$ cat src/rtl/conv_rdma_v2_pkg.sv
// Shared types, derived widths and descriptor field offsets for the conv read-DMA.
package conv_rdma_pkg;

  localparam int unsigned AW_DEF = 14;
  localparam int unsigned SW_DEF = 7;
  localparam int unsigned NB_DEF = 2;

  function automatic int unsigned calc_bw(input int unsigned nb);
    return (nb <= 1) ? 1 : $clog2(nb);
  endfunction

  function automatic int unsigned desc_w(input int unsigned aw, input int unsigned sw,
                                         input int unsigned bw);
    return 4 * aw + 3 * sw + bw;
  endfunction

  localparam int unsigned BW    = calc_bw(NB_DEF);
  localparam int unsigned DESCW = desc_w(AW_DEF, SW_DEF, BW);

  // LSB offsets of each descriptor field; base sits at bit 0
  function automatic int unsigned off_size0(input int unsigned aw);
    return aw;
  endfunction
  function automatic int unsigned off_step0(input int unsigned aw, input int unsigned sw);
    return aw + sw;
  endfunction
  function automatic int unsigned off_size1(input int unsigned aw, input int unsigned sw);
    return 2 * aw + sw;
  endfunction
  function automatic int unsigned off_step1(input int unsigned aw, input int unsigned sw);
    return 2 * aw + 2 * sw;
  endfunction
  function automatic int unsigned off_size2(input int unsigned aw, input int unsigned sw);
    return 3 * aw + 2 * sw;
  endfunction
  function automatic int unsigned off_step2(input int unsigned aw, input int unsigned sw);
    return 3 * aw + 3 * sw;
  endfunction
  function automatic int unsigned off_bank(input int unsigned aw, input int unsigned sw);
    return 4 * aw + 3 * sw;
  endfunction

  typedef enum logic {ST_IDLE, ST_RUN} state_t;

endpackage

$ cat src/rtl/conv_rdma_v2_if.sv
// Descriptor, bank read and output stream bundle of the conv read-DMA.
interface conv_rdma_v2_if #(
  parameter int unsigned AW = 14,
  parameter int unsigned DW = 8,
  parameter int unsigned DN = 8,
  parameter int unsigned NB = 2,
  parameter int unsigned SW = 7
);
  import conv_rdma_pkg::*;

  localparam int unsigned BANK_W = calc_bw(NB);
  localparam int unsigned DESC_W = desc_w(AW, SW, BANK_W);

  logic [DESC_W-1:0]     desc_data;
  logic                  desc_valid;
  logic                  desc_ready;
  logic [AW-1:0]         bank_addr;
  logic [NB-1:0]         bank_addr_valid;
  logic [NB-1:0]         bank_addr_ready;
  logic [NB*DN*DW-1:0]   bank_data;
  logic [NB-1:0]         bank_data_valid;
  logic [NB-1:0]         bank_data_ready;
  logic [DN*DW-1:0]      s_data;
  logic                  s_first;
  logic                  s_last;
  logic                  s_valid;
  logic                  s_ready;

  modport master (
    input  desc_data, desc_valid, bank_addr_ready, bank_data, bank_data_valid, s_ready,
    output desc_ready, bank_addr, bank_addr_valid, bank_data_ready,
           s_data, s_first, s_last, s_valid
  );

  modport slave (
    output desc_data, desc_valid, bank_addr_ready, bank_data, bank_data_valid, s_ready,
    input  desc_ready, bank_addr, bank_addr_valid, bank_data_ready,
           s_data, s_first, s_last, s_valid
  );

endinterface

$ cat src/rtl/conv_rdma_v2_route_fifo.sv
// Route FIFO: remembers {bank, first, last} of each issued read so data returns in order.
module rdma_route_fifo #(
  parameter int unsigned WIDTH = 4,
  parameter int unsigned DEPTH = 4
) (
  input  logic             clk,
  input  logic             rst,
  input  logic             push,
  input  logic [WIDTH-1:0] din,
  input  logic             pop,
  output logic [WIDTH-1:0] dout,
  output logic             full,
  output logic             empty
);
  localparam int unsigned PW = $clog2(DEPTH);

  logic [WIDTH-1:0] mem [DEPTH];
  logic [PW-1:0]    wr_ptr, rd_ptr;
  logic [PW:0]      count;
  logic             do_push, do_pop;

  assign full    = (count == (PW+1)'(DEPTH));
  assign empty   = (count == '0);
  assign do_push = push && !full;
  assign do_pop  = pop && !empty;
  assign dout    = mem[rd_ptr];

  always_ff @(posedge clk) begin
    if (rst) begin
      wr_ptr <= '0;
      rd_ptr <= '0;
      count  <= '0;
    end else begin
      if (do_push) wr_ptr <= wr_ptr + 1'b1;
      if (do_pop)  rd_ptr <= rd_ptr + 1'b1;
      case ({do_push, do_pop})
        2'b10:   count <= count + 1'b1;
        2'b01:   count <= count - 1'b1;
        default: count <= count;
      endcase
    end
  end

  always_ff @(posedge clk) begin
    if (do_push) mem[wr_ptr] <= din;
  end

endmodule

$ cat src/rtl/conv_rdma_v2.sv
// Conv read-DMA: walks a 3-level strided address loop over one bank and
// returns the read beats in issue order through a zero-latency data path.
module conv_rdma_v2
  import conv_rdma_pkg::*;
#(
  parameter int unsigned AW = 14,
  parameter int unsigned DW = 8,
  parameter int unsigned DN = 8,
  parameter int unsigned NB = 2,
  parameter int unsigned SW = 7,
  parameter int unsigned OD = 4
) (
  input  logic            clk,
  input  logic            rst,
  conv_rdma_v2_if.master  io,
  output logic            busy,
  output logic            err
);
  localparam int unsigned BANK_W = calc_bw(NB);
  localparam int unsigned FW     = BANK_W + 2;
  localparam int unsigned BEAT_W = DN * DW;

  state_t            state, state_n;
  logic [AW-1:0]     step0, step1, step2, addr, row_ptr, plane_ptr;
  logic [SW-1:0]     size0, size1, size2, i0, i1, i2;
  logic [BANK_W-1:0] bank_r, d_bank, head_bank;
  logic              d_legal, desc_fire, issue, first_beat, last_beat;
  logic              addr_rdy_sel, full, empty, pop, s_valid;
  logic [NB-1:0]     addr_valid, data_ready;
  logic [FW-1:0]     head;
  logic [BEAT_W-1:0] s_data;

  assign d_bank     = io.desc_data[off_bank(AW, SW) +: BANK_W];
  assign d_legal    = 32'(d_bank) < NB;
  assign desc_fire  = (state == ST_IDLE) && io.desc_valid;
  assign first_beat = (i0 == '0) && (i1 == '0) && (i2 == '0);
  assign last_beat  = (i0 == size0) && (i1 == size1) && (i2 == size2);
  assign issue      = (state == ST_RUN) && !full && addr_rdy_sel;

  always_comb begin
    addr_valid   = '0;
    addr_rdy_sel = 1'b0;
    for (int unsigned k = 0; k < NB; k++) begin
      if (bank_r == BANK_W'(k)) begin
        addr_valid[k] = (state == ST_RUN) && !full;
        addr_rdy_sel  = io.bank_addr_ready[k];
      end
    end
  end

  always_comb begin
    state_n = state;
    case (state)
      ST_IDLE: if (desc_fire && d_legal) state_n = ST_RUN;
      ST_RUN:  if (issue && last_beat)   state_n = ST_IDLE;
      default: state_n = ST_IDLE;
    endcase
  end

  always_ff @(posedge clk) begin
    if (rst) state <= ST_IDLE;
    else     state <= state_n;
  end

  // Row/plane pointers hold the start of the current inner loop so each
  // wrap reloads from them instead of multiplying indices by strides.
  always_ff @(posedge clk) begin
    if (rst) begin
      {step0, step1, step2} <= '0;
      {size0, size1, size2} <= '0;
      {i0, i1, i2}          <= '0;
      {addr, row_ptr, plane_ptr} <= '0;
      bank_r <= '0;
      err    <= 1'b0;
    end else if (desc_fire) begin
      addr      <= io.desc_data[AW-1:0];
      row_ptr   <= io.desc_data[AW-1:0];
      plane_ptr <= io.desc_data[AW-1:0];
      size0     <= io.desc_data[off_size0(AW) +: SW];
      step0     <= io.desc_data[off_step0(AW, SW) +: AW];
      size1     <= io.desc_data[off_size1(AW, SW) +: SW];
      step1     <= io.desc_data[off_step1(AW, SW) +: AW];
      size2     <= io.desc_data[off_size2(AW, SW) +: SW];
      step2     <= io.desc_data[off_step2(AW, SW) +: AW];
      bank_r    <= d_bank;
      {i0, i1, i2} <= '0;
      if (!d_legal) err <= 1'b1;
    end else if (issue) begin
      if (i0 != size0) begin
        i0   <= i0 + 1'b1;
        addr <= addr + step0;
      end else if (i1 != size1) begin
        i0      <= '0;
        i1      <= i1 + 1'b1;
        row_ptr <= row_ptr + step1;
        addr    <= row_ptr + step1;
      end else if (i2 != size2) begin
        i0        <= '0;
        i1        <= '0;
        i2        <= i2 + 1'b1;
        plane_ptr <= plane_ptr + step2;
        row_ptr   <= plane_ptr + step2;
        addr      <= plane_ptr + step2;
      end
    end
  end

  rdma_route_fifo #(.WIDTH(FW), .DEPTH(OD)) u_route_fifo (
    .clk   (clk),
    .rst   (rst),
    .push  (issue),
    .din   ({bank_r, first_beat, last_beat}),
    .pop   (pop),
    .dout  (head),
    .full  (full),
    .empty (empty)
  );

  assign head_bank = head[FW-1:2];

  always_comb begin
    s_data     = '0;
    s_valid    = 1'b0;
    data_ready = '0;
    for (int unsigned k = 0; k < NB; k++) begin
      if (head_bank == BANK_W'(k)) begin
        s_data        = io.bank_data[k*BEAT_W +: BEAT_W];
        s_valid       = io.bank_data_valid[k] && !empty;
        data_ready[k] = io.s_ready && !empty;
      end
    end
  end

  assign pop                = s_valid && io.s_ready;
  assign io.desc_ready      = (state == ST_IDLE);
  assign io.bank_addr       = addr;
  assign io.bank_addr_valid = addr_valid;
  assign io.bank_data_ready = data_ready;
  assign io.s_data          = s_data;
  assign io.s_valid         = s_valid;
  assign io.s_first         = head[1] && !empty;
  assign io.s_last          = head[0] && !empty;
  assign busy               = (state == ST_RUN) || !empty;

endmodule

$ cat src/flat_wrapper.sv
// flat-port wrapper written by rule: the top's interface ports become plain ports
module conv_rdma_v2_flat import conv_rdma_pkg::*;
#(
  parameter int unsigned AW = 14,
  parameter int unsigned DW = 8,
  parameter int unsigned DN = 8,
  parameter int unsigned NB = 2,
  parameter int unsigned SW = 7,
  parameter int unsigned OD = 4
)
  (clk, rst, busy, err, io_desc_data, io_desc_valid, io_bank_addr_ready, io_bank_data, io_bank_data_valid, io_s_ready, io_desc_ready, io_bank_addr, io_bank_addr_valid, io_bank_data_ready, io_s_data, io_s_first, io_s_last, io_s_valid);
  conv_rdma_v2_if #(.AW(AW), .DW(DW), .DN(DN), .NB(NB), .SW(SW)) io_i ();
  input  logic clk;
  input  logic rst;
  output logic busy;
  output logic err;
  input wire logic [$bits(io_i.desc_data)-1:0] io_desc_data;
  input wire logic [$bits(io_i.desc_valid)-1:0] io_desc_valid;
  input wire logic [$bits(io_i.bank_addr_ready)-1:0] io_bank_addr_ready;
  input wire logic [$bits(io_i.bank_data)-1:0] io_bank_data;
  input wire logic [$bits(io_i.bank_data_valid)-1:0] io_bank_data_valid;
  input wire logic [$bits(io_i.s_ready)-1:0] io_s_ready;
  output wire logic [$bits(io_i.desc_ready)-1:0] io_desc_ready;
  output wire logic [$bits(io_i.bank_addr)-1:0] io_bank_addr;
  output wire logic [$bits(io_i.bank_addr_valid)-1:0] io_bank_addr_valid;
  output wire logic [$bits(io_i.bank_data_ready)-1:0] io_bank_data_ready;
  output wire logic [$bits(io_i.s_data)-1:0] io_s_data;
  output wire logic [$bits(io_i.s_first)-1:0] io_s_first;
  output wire logic [$bits(io_i.s_last)-1:0] io_s_last;
  output wire logic [$bits(io_i.s_valid)-1:0] io_s_valid;
  assign io_i.desc_data = io_desc_data;
  assign io_i.desc_valid = io_desc_valid;
  assign io_i.bank_addr_ready = io_bank_addr_ready;
  assign io_i.bank_data = io_bank_data;
  assign io_i.bank_data_valid = io_bank_data_valid;
  assign io_i.s_ready = io_s_ready;
  assign io_desc_ready = io_i.desc_ready;
  assign io_bank_addr = io_i.bank_addr;
  assign io_bank_addr_valid = io_i.bank_addr_valid;
  assign io_bank_data_ready = io_i.bank_data_ready;
  assign io_s_data = io_i.s_data;
  assign io_s_first = io_i.s_first;
  assign io_s_last = io_i.s_last;
  assign io_s_valid = io_i.s_valid;
  conv_rdma_v2 #(.AW(AW), .DW(DW), .DN(DN), .NB(NB), .SW(SW), .OD(OD)) u_core (.clk(clk), .rst(rst), .io(io_i), .busy(busy), .err(err));
endmodule
$ cat config.mk
export PLATFORM = ihp-sg13g2
export DESIGN_NAME = conv_rdma_v2_flat
export DESIGN_NICKNAME = d
export VERILOG_FILES = /design/src/rtl/conv_rdma_v2_pkg.sv /design/src/rtl/conv_rdma_v2_if.sv /design/src/rtl/conv_rdma_v2_route_fifo.sv /design/src/rtl/conv_rdma_v2.sv /design/src/flat_wrapper.sv
export SDC_FILE = /design/constraint.sdc
export NUM_CORES = 1
export LEC_CHECK = 0
export ABC_AREA = 1
export BUFFER_PORTS_ARGS = -buffer_cell sg13g2_buf_2
export CORE_MARGIN = 35
export CORE_UTILIZATION = 30
export CTS_CLUSTER_DIAMETER = 60
export CTS_CLUSTER_SIZE = 7
export DETAILED_ROUTE_END_ITERATION = 8
export PLACE_DENSITY = 0.58
export SLEW_MARGIN = 5
export SYNTH_ARGS = -nofsm -noshare
export SYNTH_HDL_FRONTEND = slang
export SYNTH_HIERARCHICAL = 1
export SYNTH_SLANG_ARGS = --single-unit
$ cat constraint.sdc
create_clock -name clk -period 2.8 [get_ports clk]
set_input_delay 0.14 -clock clk [delete_from_list [all_inputs] [get_ports clk]]
set_output_delay 0.14 -clock clk [all_outputs]
set_load 0.01 [all_outputs]
Yosys cells after proc, flatten, opt, wreduce, memory -nomap -nowiden
Memories as Yosys holds them, arrays and structs flattened. A register that Yosys moved wholly into a read port is not among the register bits.
Index checks and enable logic that the tools add are counted.
- bits in registers: 135
- bits in latches: 0
- RAM bits: 12
- memory bits (read-only): 0
- bits of input ports: 214
- output and inout bits: 88
- logic and storage cells: 110
- memories: 1
- $add $sub $neg: 10
- $mul: 0
- divide/modulo/power cells: 0
- magnitude comparators: 0
- eq/ne operators: 11
- shifts and indexed selects: 0
- multiplexer cells: 31
- bitwise gates (word level): 3
- reduce and logical (&&, ||, !) cells: 37
- memories (name ; words ; width ; read ports ; clocked after memory_dff ; wr ports ; RTL line ; RTL):
    u_core.u_route_fifo.mem ; 4 ; 3 ; 1 ; 1 ; 1 ; conv_rdma_v2_route_fifo.sv:17 ; logic [WIDTH-1:0] mem [DEPTH];
- operators by type and width (cell ; number):
    $mux W14 ; 12
    $mux W64 ; 1
    $add A14 B14 Y14 ; 3
    $mux W7 ; 4
    $add A7 B1 Y7 const B ; 3
    $eq A7 B7 Y1 ; 3
    $logic_not A7 Y1 ; 3
    $ne A7 B7 Y1 ; 3
    $logic_and A1 B1 Y1 ; 16
    $mux W1 ; 10
    $reduce_and A4 Y1 ; 2
    $reduce_bool A2 Y1 ; 4
    $pmux W3 S2 ; 1
    $reduce_and A3 Y1 ; 2
    $reduce_bool A3 Y1 ; 2
    $add A2 B1 Y2 const B ; 2
    $mux W2 ; 2
    $ne A2 B1 Y1 const B ; 2
    $reduce_and A2 Y1 ; 2
    $reduce_bool A4 Y1 ; 1
    $add A3 B1 Y3 const B ; 1
    $eq A3 B3 Y1 const B ; 1
    $logic_not A3 Y1 ; 1
    $not A1 Y1 ; 3
    7 further kinds ; 8

Depth between registers and ports, before layout
Gate-level depths: netlist (run 1).
- depth after elaboration: 8
- depth in mapped cells: 23
- depth with buffers taken out: 23

Cells and area by module
Netlist (run 1), hierarchy kept.
- by module, submodules not included (module ; instances ; cells each ; area each (um^2) ; sequential area each (um^2)):
    conv_rdma_v2 ; 1 ; 1071 ; 15057.7 ; 6270.6
    rdma_route_fifo ; 1 ; 117 ; 1814.3 ; 1028.8

Worst setup path after synthesis (run 1)
No wires, ideal clock.
- path type: register -> register
- from: register u_core.addr[0] (netlist: u_core/io.bank_addr[0])
- to: register u_core.addr[13] (netlist: u_core/io.bank_addr[13])
- library setup time: 0.123 ns
- arrival: 1.544 ns
- required time: 2.677 ns
- slack: 1.133 ns
- stages on the path, launching flop included: 23
- buffers on the path: 0
- period minus slack after synthesis: 1.667 ns
- cell sequence: dfrbpq_1 nand2_2 o21ai_1 nand2_2 nand2_2 nand2_2 nand2_2 nand2_2 nand2_2 nand2_2 nand2_2 nand2_2 nand3_1 nand3_1 nand2_2 nand2_2 nand2b_2 nand3_1 nand2_1 nand2_1 xnor2_1 a21oi_2 a21oi_2
- cells in the longest elaborated chain, start to end: 4
- RTL lines (element ; RTL line ; RTL):
    start: declaration ; conv_rdma_v2.sv:24 ; logic [AW-1:0] step0, step1, step2, addr, row_ptr, plane_ptr;
    start signal: assignment ; conv_rdma_v2.sv:76 ; addr <= io.desc_data[AW-1:0];
    start signal: assignment ; conv_rdma_v2.sv:91 ; addr <= addr + step0;
    start signal: assignment ; conv_rdma_v2.sv:96 ; addr <= row_ptr + step1;
    $add A14 B14 Y14 ; conv_rdma_v2.sv:91 ;
    $mux W14 ; conv_rdma_v2.sv:89 ; if (i0 != size0) begin
    $mux W14 ; conv_rdma_v2.sv:88 ; end else if (issue) begin
    $mux W14 ; conv_rdma_v2.sv:75 ; end else if (desc_fire) begin
No other way between the ends. The select of a mux whose other input is x is not followed.
A chain may end at the register's enable or synchronous reset.

==> results.tsv, run 1 <==
stage	metric	value	unit
outcome	outcome	finished with violations	
outcome	failing checks	fanout limit	
setup_path	CP bufs+invs	6	
floorplan	tap cell count	0	
floorplan	Core ar.	54600	µm²
finish	ANT cells	0	
setup_path	CP Data Required Time	2660	ps
floorplan	Rows	61	
clocking	Hold Buf Count CTS	54	
power_and_ir_drop	VDD IR max	0.00823	V
clocking	worst skew pair latency	380	ps
finish	final instance area	23300	µm²
global_routing	first-pass GRT wire length	72.3	mm
floorplan	Die Width	307	µm
finish	most common cell after layout, fill and taps aside	buf_2	
floorplan	num ports	302	
routing	vias per inst	5.31	
setup_path	most used cell, CP	buf_1	
power_and_ir_drop	Power Internal	0.00542	W
power_and_ir_drop	pwr/cell area	301	nW/µm²
sta	fmax	0.422	GHz
routing	Detail Route Antenna Nets	0	
floorplan	height of the die	307	µm
power_and_ir_drop	Net Sw Frac	0.227	
setup_path	CP max-delay cell	a22oi_1	
run	Max Cap Violations	0	
worst_hold_path	HP Class	input pin to register	
clocking	Setup Buffers After CTS	0	
logic_synthesis	library cells used by synthesis	31	
global_routing	largest net degree at the start of global routing	17	
floorplan	Initial Util	0.309	
sta	WHS	43.6	ps
placement	area post-placement	20800	µm²
logic_synthesis	cells after synthesis	1188	
sta	setup_tns	0	ps
power_and_ir_drop	NetSw	0.00160	W
sta	worst-case clock skew	14.9	ps
clocking	htree depth	5	
power_and_ir_drop	Leak Pwr	2090	nW
setup_path	Critical Path AT	2230	ps
sta	Period minus WS final	2370	ps
routing	drt pass-1 iters	4	
finish	share of layout cells above drive strength 1	0.234	
sta	Slew @ Worst Pin	364	ps
clocking	Resize count post-CTS	0	
logic_synthesis	predominant post-synthesis flop cell	dfrbpq_1	
setup_path	crit path launch type	register	
finish	Fillers	3408	
setup_path	CP Capture Type	primary output	
finish	final core occ	0.427	
clocking	Reg clk slew, reported paths	30	ps
global_routing	gr ovfl total	0	
clocking	CTS tree	built	
routing	final WL	51.0	mm
setup_path	max incr delay on CP	310	ps
clocking	clk buf depth	3	
power_and_ir_drop	Clock power frac	0.353	
routing	detailed-route via count	9421	
finish	commonest cells after routing, fill and taps aside	300 x buf_2, 160 x inv_1, 153 x nand2_1	
clocking	root buf cell	buf_8	
sta	endpoints failing setup	0	
power_and_ir_drop	Gate power share	0.192	
setup_path	critical path, cell by cell	inv_1 > nand2_1 > a22oi_1 > buf_1 > buf_1 > buf_1 > buf_1 > mux2_1 > buf_2	
global_routing	Total GRT Usage	0.0682	
power_and_ir_drop	Sequential Power Share	0.455	
logic_synthesis	Yosys Warn Count	5	
logic_synthesis	#FFs+latches synth	149	
sta	max-fanout violation count	1	
sta	Slew HR	0.855	
sta	period utilisation layout	0.847	
logic_synthesis	Avg Cell Area, Syn	14.2	µm²
routing	Post-route DRC	0	
finish	Finished Layout Cells	1773	
sta	Max Slew Vio Count	0	
floorplan	DIE AREA	94300	µm²
placement	GPL Wtd Cong	0.681	
finish	fin nets	1978	
setup_path	WS Path Type	register to primary output	
logic_synthesis	sequential fraction of the synthesis area	0.433	
setup_path	critical path fanouts, max	7	
routing	wire length per cell	28.8	µm
global_routing	initial antenna violation count	0	
routing	initial DRC count	380	
sta	RSZ-0062 raised after global routing	false	
placement	IO buf count	300	
global_routing	vias in the first global route	9732	
placement	dpl hpwl	43.8	mm
logic_synthesis	mapped cell area	16900	µm²
sta	Hold Vio Cnt, Final	0	
clocking	cts bufs inserted	49	
clocking	clock sink count	149	
finish	synthesis-to-finish area growth	38.0	%
placement	placed cells	1654	
setup_path	Top delay family on crit path	buffers and inverters	
## tightest hold or removal path, stage by stage
cell and delay, ps:
buf_2 50, o21ai_1 100, a21oi_1 60
## sequential cells by signal, summed over array words and instances (netlist names), 3 cells and up, named ones only
| register | flops |
|---|---|
| u_core/io.bank_addr | 14 |
| u_core/row_ptr | 14 |
| u_core/step1 | 14 |
| u_core/u_route_fifo/count | 3 |
| u_core/i0 | 7 |
| u_core/i2 | 7 |
| u_core/size0 | 7 |
| u_core/step2 | 14 |
| u_core/size2 | 7 |
| u_core/size1 | 7 |
| u_core/plane_ptr | 14 |
| u_core/u_route_fifo/mem | 12 |
| u_core/i1 | 7 |
| u_core/step0 | 14 |
## cell usage after synthesis (5+ instances only)
library cell,n,area share
dfrbpq_1,149,0.43
buf_1,42,0.018
nor3_1,35,0.019
a21o_1,6,0.0045
nor2_2,8,0.0052
xnor2_1,18,0.015
buf_2,7,0.0038
nor2b_1,15,0.0081
o21ai_1,140,0.075
a21oi_1,139,0.075
nand2_2,45,0.029
nand2_1,153,0.066
inv_1,149,0.048
nand3_1,37,0.020
nor4_1,5,0.0032
nor2_1,77,0.033
a221oi_1,7,0.0060
xor2_1,43,0.037
a21oi_2,8,0.0069
and2_1,6,0.0032
mux2_1,64,0.069
nand2b_1,15,0.0081
## routing by layer
layer | vias to the layer above | routed length, µm | global-route usage
Metal1 | 5040 | - | -
Metal2 | 4263 | 23000 | 0.144
Metal3 | 118 | 27300 | 0.130
Metal4 | 0 | 782 | 0
Metal5 | - | 0 | 0
## through the flow
stage / setup slack (ps) / power, W
5_1_grt: 196 / 0.00730
4_1_cts: 387 / 0.00704
2_1_floorplan: 1130 / 0.00399
6_report: 428 / 0.00702
3_3_place_gp: 705 / 0.00449
3_5_place_dp: 646 / 0.00451
## cells by family after synthesis
kind of cell | Yosys count | synth area share
muxes | 64 | 0.0688
AOI/OAI and AO/OA | 304 | 0.170
xor gates and xnor gates | 61 | 0.0525
buffers and inverters | 201 | 0.0728
other | 3 | 0.00129
DFF | 149 | 0.433
and+or+nand+nor | 406 | 0.202
## power groups by stage
stage | Clock, W | Combinational, W | Sequential, W
6_report | 0.00248 | 0.00135 | 0.00319
5_1_grt | 0.00262 | 0.00147 | 0.00321
4_1_cts | 0.00251 | 0.00134 | 0.00320
3_5_place_dp | 0 | 0.00129 | 0.00322
3_3_place_gp | 0 | 0.00128 | 0.00322
2_1_floorplan | 0 | 0.000797 | 0.00319
## final cells by class
| class | count | area, µm² | share of cell area |
|---|---|---|---|
| Clock inverter | 11 | 59.9 | 0.00257 |
| Multi-Input combinational cell | 835 | 8320 | 0.357 |
| Timing Repair Buffer | 429 | 4190 | 0.180 |
| Sequential cell | 149 | 7300 | 0.313 |
| Inverter | 150 | 822 | 0.0353 |
| Clock buffer | 49 | 1500 | 0.0646 |
| Tie cell | 150 | 1090 | 0.0467 |
## final timing paths
path | from | end | slack [ps] | cells past startpoint
max | register | io_s_data[16] | 430 | 9
min reg2reg | u_core/u_route_fifo/mem[3][1] | u_core/u_route_fifo/mem[3][1] | 290 | 2
min | io_desc_data[41] | u_core/size1[6] | 40 | 3
max reg2reg | u_core/u_route_fifo/count[0] | u_core/plane_ptr[1] | 610 | 15
No activity file was read; power rests on OpenSTA's default activity.
==> run 2, diff against run 1 <==
Clock period 2.8 ns to 2.2 ns, I/O delays scaled along.
==> results.tsv, run 2 (same netlist as run 1, synthesis figures left out) <==
stage	metric	value	unit	change
worst_hold_path	HP Class	input pin to register		
placement	placed cells	1659		+0.30%
floorplan	height of the die	307	µm	unchanged
power_and_ir_drop	Net Sw Frac	0.228		+0.000875
sta	Max Slew Vio Count	0		unchanged
power_and_ir_drop	NetSw	0.00204	W	+28%
power_and_ir_drop	Gate power share	0.194		+0.002
finish	multi-input logic area	8330	µm²	about the same
clocking	htree depth	5		unchanged
setup_path	CP max-delay cell	dfrbpq_1		
clocking	clock sink count	149		unchanged
routing	final WL	51.6	mm	+1.2%
setup_path	WP depth	22		+13
sta	Slew HR	0.888		+0.0331
global_routing	largest net degree at the start of global routing	17		unchanged
sta	max-fanout violation count	1		unchanged
floorplan	DIE AREA	94300	µm²	unchanged
setup_path	crit path launch type	register		
placement	GPL Wtd Cong	0.678		-0.46%
power_and_ir_drop	Power Internal	0.00691	W	+28%
routing	Detail Route Antenna Nets	0		unchanged
sta	Period minus WS final	2000	ps	
power_and_ir_drop	Leak Pwr	2080	nW	-0.37%
worst_hold_path	hold path depth	3		unchanged
power_and_ir_drop	Pwr Total	0.00896	W	+28%
setup_path	Top delay family on crit path	simple AND/OR/NAND/NOR gates		
global_routing	gr ovfl total	0		unchanged
setup_path	most used cell, CP	nand2_2		
finish	share of layout cells above drive strength 1	0.236		+0.00179
sta	setup_tns	0	ps	unchanged
sta	Slew @ Worst Pin	281	ps	-82.9 ps
clocking	clk buf depth	3		unchanged
sta	period utilisation layout	0.911		
routing	wire length per cell	28.9	µm	+0.49%
clocking	Reg clk slew, reported paths	30	ps	about the same
power_and_ir_drop	Sequential Power Share	0.453		-0.002
global_routing	first-pass GRT wire length	72.6	mm	+0.51%
setup_path	max incr delay on CP	240	ps	-70 ps
finish	ANT cells	0		unchanged
setup_path	WS Path Type	register to register		
floorplan	tap cell count	0		unchanged
sta	Hold Vio Cnt, Final	0		unchanged
global_routing	Total GRT Usage	0.0686		+0.000399
global_routing	initial antenna violation count	0		unchanged
floorplan	Initial Util	0.309		unchanged
global_routing	vias in the first global route	9917		+1.9%
routing	WL Metal3	27.4	mm	+0.36%
finish	most common cell after layout, fill and taps aside	buf_2		
sta	endpoints failing setup	0		unchanged
outcome	failing checks	fanout limit		
power_and_ir_drop	Clock power frac	0.353		about the same
power_and_ir_drop	VDD IR max	0.00683	V	-17%
routing	Post-route DRC	0		unchanged
floorplan	num ports	302		unchanged
sta	worst-case clock skew	6.28	ps	-8.65 ps
clocking	root buf cell	buf_8		
clocking	CTS tree	built		
finish	Finished Layout Cells	1785		+0.68%
placement	pre-CTS WS	181	ps	-466 ps
routing	initial DRC count	399		+5.0%
finish	synthesis-to-finish area growth	38.9	%	
setup_path	Critical Path AT	2250	ps	+20 ps
placement	dpl hpwl	44.0	mm	+0.45%
finish	final core occ	0.430		+0.00279
clocking	cts bufs inserted	49		unchanged
sta	final setup margin	195	ps	-233 ps
finish	Register Area	7300	µm²	unchanged
routing	drt pass-1 iters	4		unchanged
routing	detailed-route via count	9536		+1.2%
routing	vias per inst	5.34		+0.54%
clocking	worst skew pair latency	380	ps	about the same
floorplan	Die Width	307	µm	unchanged
finish	fin nets	1990		+0.61%
routing	Metal4 wire length	673	µm	-14%
floorplan	Rows	61		unchanged
setup_path	CP Data Required Time	2450	ps	-210 ps
power_and_ir_drop	pwr/cell area	382	nW/µm²	+27%
setup_path	CP Capture Type	register		
setup_path	critical path fanouts, max	4		-3
routing	Metal2 wire length	23.6	mm	+2.7%
setup_path	crit path launch	u_core/io.bank_addr[0]		
placement	IO buf count	300		unchanged
sta	fmax	0.499	GHz	
outcome	outcome	finished with violations		
finish	Fillers	3407		-0.029%
setup_path	reg2reg path depth	22		+7
setup_path	CP bufs+invs	0		-6
floorplan	Core ar.	54600	µm²	unchanged
worst_hold_path	min-delay src	io_desc_data[15]		
setup_path	critical path, cell by cell	nand2_2 > o21ai_1 > nand2_2 > nand2_2 > nand2_2 > nand2_2 > nand2_2 > nand2_2 > nand2_2 > nand2_2 > nand2_2 > nand3_1 > nand3_1 > nand2_2 > nand2_2 > nand2b_2 > nand3_1 > nand2_1 > nand2_1 > xnor2_1 > a21oi_2 > a21oi_2		
finish	commonest cells after routing, fill and taps aside	304 x buf_2, 160 x inv_1, 153 x nand2_1		
run	Max Cap Violations	0		unchanged
setup_path	worst r2r src	u_core/io.bank_addr[0]		
run 2: cell types whose count changed in the layout (fill, tap and decap cells not counted):
cell           delta
buf_4             +1
a21oi_2           +1
dlygate4sd3_1     +5
buf_1             +2
buf_2             +4
a21oi_1           -1
run 2: cell type report:
type | instances | share of cell area
multi-input cells | 835 | 0.355
flip-flops and latches | 149 | 0.311
repair buffers | 441 | 0.185
clock buffers | 49 | 0.0642
tie cells | 150 | 0.0464
inverters | 150 | 0.0351
clock inverters | 11 | 0.00255
run 2: metrics by stage:
step,cell area (µm²),hold WS [ps]
2_1_floorplan,17900,163
3_3_place_gp,20800,277
3_5_place_dp,20800,284
4_1_cts,23400,1.32
5_1_grt,23400,6.71
6_report,23400,34.9
run 2: power groups by stage:
stage	Combinational [W]	Sequential [W]	Clock (W)
global placement	0.00163	0.00409	0
global route	0.00190	0.00408	0.00332
detailed placement	0.00165	0.00410	0
floorplan	0.00101	0.00406	0
finish	0.00174	0.00406	0.00316
CTS	0.00173	0.00407	0.00320
run 2: worst paths after layout:
kind / end / slack [ps]
hold reg to reg: u_core/u_route_fifo/mem[3][2] / 290
setup reg to reg: u_core/io.bank_addr[13] / 200
setup / recovery: u_core/io.bank_addr[13] / 200
hold / removal: u_core/size0[1] / 30
run 2: what timing repair did:
item | CTS | global route
gates resized for setup | 0 | 3
endpoints found under the hold margin | 67 | 2
setup buffers | 0 | 2
endpoints found under the setup margin | 0 | 18
hold buffers | 62 | 2
run 2: worst min-delay path: stages:
cell     delay, ps
buf_2           60
o21ai_1        110
a21oi_1         70
run 2: metal layers:
metal,vias to the layer above,share of wire,GRT usage
Metal5,-,0,0
Metal4,0,0.013,0.00125
Metal3,125,0.53,0.130
Metal2,4344,0.46,0.144
Metal1,5067,-,-
==> run 3, diff against run 2 <==
Settings changed: PLACE_DENSITY 0.58 to 0.6.
Clock period 2.2 ns to 1.6 ns, I/O delays scaled along.
==> results.tsv, run 3 (same netlist as run 1, synthesis figures left out) <==
stage	metric	value	unit	change
routing	initial DRC count	547		+37%
worst_hold_path	HP Class	input pin to register		
setup_path	Top delay family on crit path	simple AND/OR/NAND/NOR gates		
setup_path	reg2reg end	u_core/io.bank_addr[11]		
setup_path	CP Data Required Time	1850	ps	-600 ps
floorplan	num ports	302		unchanged
global_routing	gr ovfl total	0		unchanged
run	Max Cap Violations	0		unchanged
sta	RSZ-0062 raised after global routing	true		
setup_path	Critical Path AT	2030	ps	-220 ps
routing	final WL	55.0	mm	+6.6%
sta	worst-case clock skew	17.2	ps	+11.0 ps
sta	final setup margin	-181	ps	-376 ps
sta	Slew HR	0.868		-0.0206
global_routing	initial antenna violation count	0		unchanged
power_and_ir_drop	Clock power frac	0.336		-0.017
sta	Period minus WS final	1780	ps	-224 ps
placement	GPL Wtd Cong	0.699		+3.1%
global_routing	first-pass GRT wire length	75.2	mm	+3.5%
outcome	failing checks	fanout limit, setup timing		
clocking	clk buf depth	3		unchanged
routing	vias per inst	5.18		-3.1%
sta	fmax	0.562	GHz	+13%
placement	IO buf count	300		unchanged
routing	drt pass-1 iters	5		+1
setup_path	CP max-delay cell	dfrbpq_2		
setup_path	crit path launch type	register		
power_and_ir_drop	Net Sw Frac	0.228		-0.000347
setup_path	most used cell, CP	nand2_2		
floorplan	Rows	61		unchanged
clocking	clock sink count	149		unchanged
power_and_ir_drop	Leak Pwr	1980	nW	-4.9%
finish	fin nets	2168		+8.9%
setup_path	critical path, cell by cell	xor2_1 > nand2_2 > nand2_2 > nand2_2 > nand2_2 > nand2_2 > nand2_2 > nand2_2 > nand2_2 > nand2_2 > nand3_1 > nand3_1 > nand3_1 > nand3_1 > nand2_2 > nand2b_2 > buf_1 > buf_1 > nand3_1 > nand3_1 > nand3_1 > a21oi_1		
global_routing	vias in the first global route	10200		+2.6%
placement	placed cells	1785		+7.6%
finish	ANT cells	0		unchanged
power_and_ir_drop	VDD IR max	0.0145	V	+110%
power_and_ir_drop	Power Internal	0.00992	W	+44%
floorplan	height of the die	307	µm	unchanged
setup_path	Setup crit end	u_core/io.bank_addr[11]		
sta	period utilisation layout	1.11		+0.202
clocking	root buf cell	buf_8		
floorplan	Core ar.	54600	µm²	unchanged
setup_path	critical path fanouts, max	3		-1
clocking	Reg clk slew, reported paths	30	ps	about the same
sta	Max Slew Vio Count	0		unchanged
setup_path	CP Capture Type	register		
finish	most common cell after layout, fill and taps aside	buf_2		
routing	Post-route DRC	0		unchanged
finish	commonest cells after routing, fill and taps aside	322 x buf_2, 198 x buf_1, 149 x tiehi		
sta	Hold Vio Cnt, Final	0		unchanged
setup_path	max incr delay on CP	190	ps	-50 ps
sta	endpoints failing setup	15		+15
global_routing	Total GRT Usage	0.0709		+0.00226
setup_path	CP bufs+invs	2		+2
setup_path	WP depth	22		unchanged
routing	Detail Route Antenna Nets	0		unchanged
clocking	CTS tree	built		
sta	Slew @ Worst Pin	332	ps	+51.6 ps
power_and_ir_drop	NetSw	0.00293	W	+43%
setup_path	worst r2r src	u_core/row_ptr[1]		
floorplan	DIE AREA	94300	µm²	unchanged
power_and_ir_drop	Pwr Total	0.0129	W	+43%
clocking	cts bufs inserted	49		unchanged
floorplan	tap cell count	0		unchanged
outcome	outcome	finished with violations		
placement	dpl hpwl	45.3	mm	+3.1%
setup_path	crit path launch	u_core/row_ptr[1]		
worst_hold_path	hold path depth	5		+2
setup_path	register-to-register setup slack	-180	ps	-380 ps
finish	synthesis-to-finish area growth	52.5	%	
sta	max-fanout violation count	1		unchanged
power_and_ir_drop	Gate power share	0.230		+0.036
power_and_ir_drop	pwr/cell area	499	nW/µm²	+31%
clocking	htree depth	5		unchanged
routing	detailed-route via count	10200		+6.6%
placement	pre-CTS WS	-187	ps	-368 ps
floorplan	Die Width	307	µm	unchanged
setup_path	reg2reg path depth	22		unchanged
finish	Finished Layout Cells	1963		+10%
finish	share of layout cells above drive strength 1	0.281		+0.0453
global_routing	largest net degree at the start of global routing	17		unchanged
power_and_ir_drop	Sequential Power Share	0.434		-0.019
clocking	worst skew pair latency	380	ps	about the same
setup_path	WS Path Type	register to register		
routing	wire length per cell	28.0	µm	-3.1%
floorplan	Initial Util	0.309		unchanged
run 3: timing repair:
| action | 4_1_cts | 5_1_grt |
|---|---|---|
| endpoints found under the hold margin | 70 | 1 |
| hold buffers | 68 | 1 |
| gates resized for setup | 38 | 112 |
| setup buffers | 28 | 37 |
| endpoints found under the setup margin | 100 | 128 |
| gates cloned | 0 | 0 |
| pin swaps | 35 | 59 |
run 3: worst reg2reg max path: cells and delay by family, from the launching register on:
family | cells | stage delay [ps]
compound gates | 1 | 60
xor+xnor | 1 | 140
buf+inv | 2 | 130
flops | 1 | 190
simple gates | 18 | 1110
run 3: through the flow:
stage | hold WS (ps) | setup TNS, ps | cell area [µm²] | util
final | 35.3 | -1750 | 25700 | 0.472
after detailed placement | 273 | -1780 | 21900 | 0.401
after global routing | 28.9 | -6190 | 25700 | 0.472
after CTS | 13.2 | -1790 | 24900 | 0.456
after floorplan | 133 | -43.3 | 18000 | -
after global placement | 262 | -1410 | 21900 | 0.401
run 3: layout make-up:
type | count | area [µm²]
multi-input cells | 835 | 8600
flip-flops and latches | 149 | 7330
clock inverters | 11 | 59.9
tie cells | 150 | 1090
fillers | 3306 | 28800
repair buffers | 619 | 6300
inverters | 150 | 855
clock buffers | 49 | 1500
run 3: routing by layer:
layer,GRT usage,wire (µm)
Metal2,0.153,25600
Metal3,0.132,28000
Metal4,0.000806,1380
Metal5,0,11
run 3: how the worst min path moves through the flow:
stage / start / endpoint / slack [ps]
2_1_floorplan: rst / u_core/u_route_fifo/count[1] / 130
3_3_place_gp: rst / u_core/state / 260
3_5_place_dp: rst / u_core/state / 270
5_1_grt: io_desc_data[0] / u_core/plane_ptr[0] / 30
4_1_cts: io_desc_data[0] / u_core/plane_ptr[0] / 10
6_report: io_desc_data[0] / u_core/row_ptr[0] / 40
run 3: power by group through the flow:
stage / Combinational [W] / Clock, W / Sequential [W]
2_1_floorplan: 0.00140 / 0 / 0.00559
3_3_place_gp: 0.00239 / 0 / 0.00561
3_5_place_dp: 0.00242 / 0 / 0.00562
4_1_cts: 0.00262 / 0.00437 / 0.00558
5_1_grt: 0.00319 / 0.00455 / 0.00561
6_report: 0.00296 / 0.00432 / 0.00558
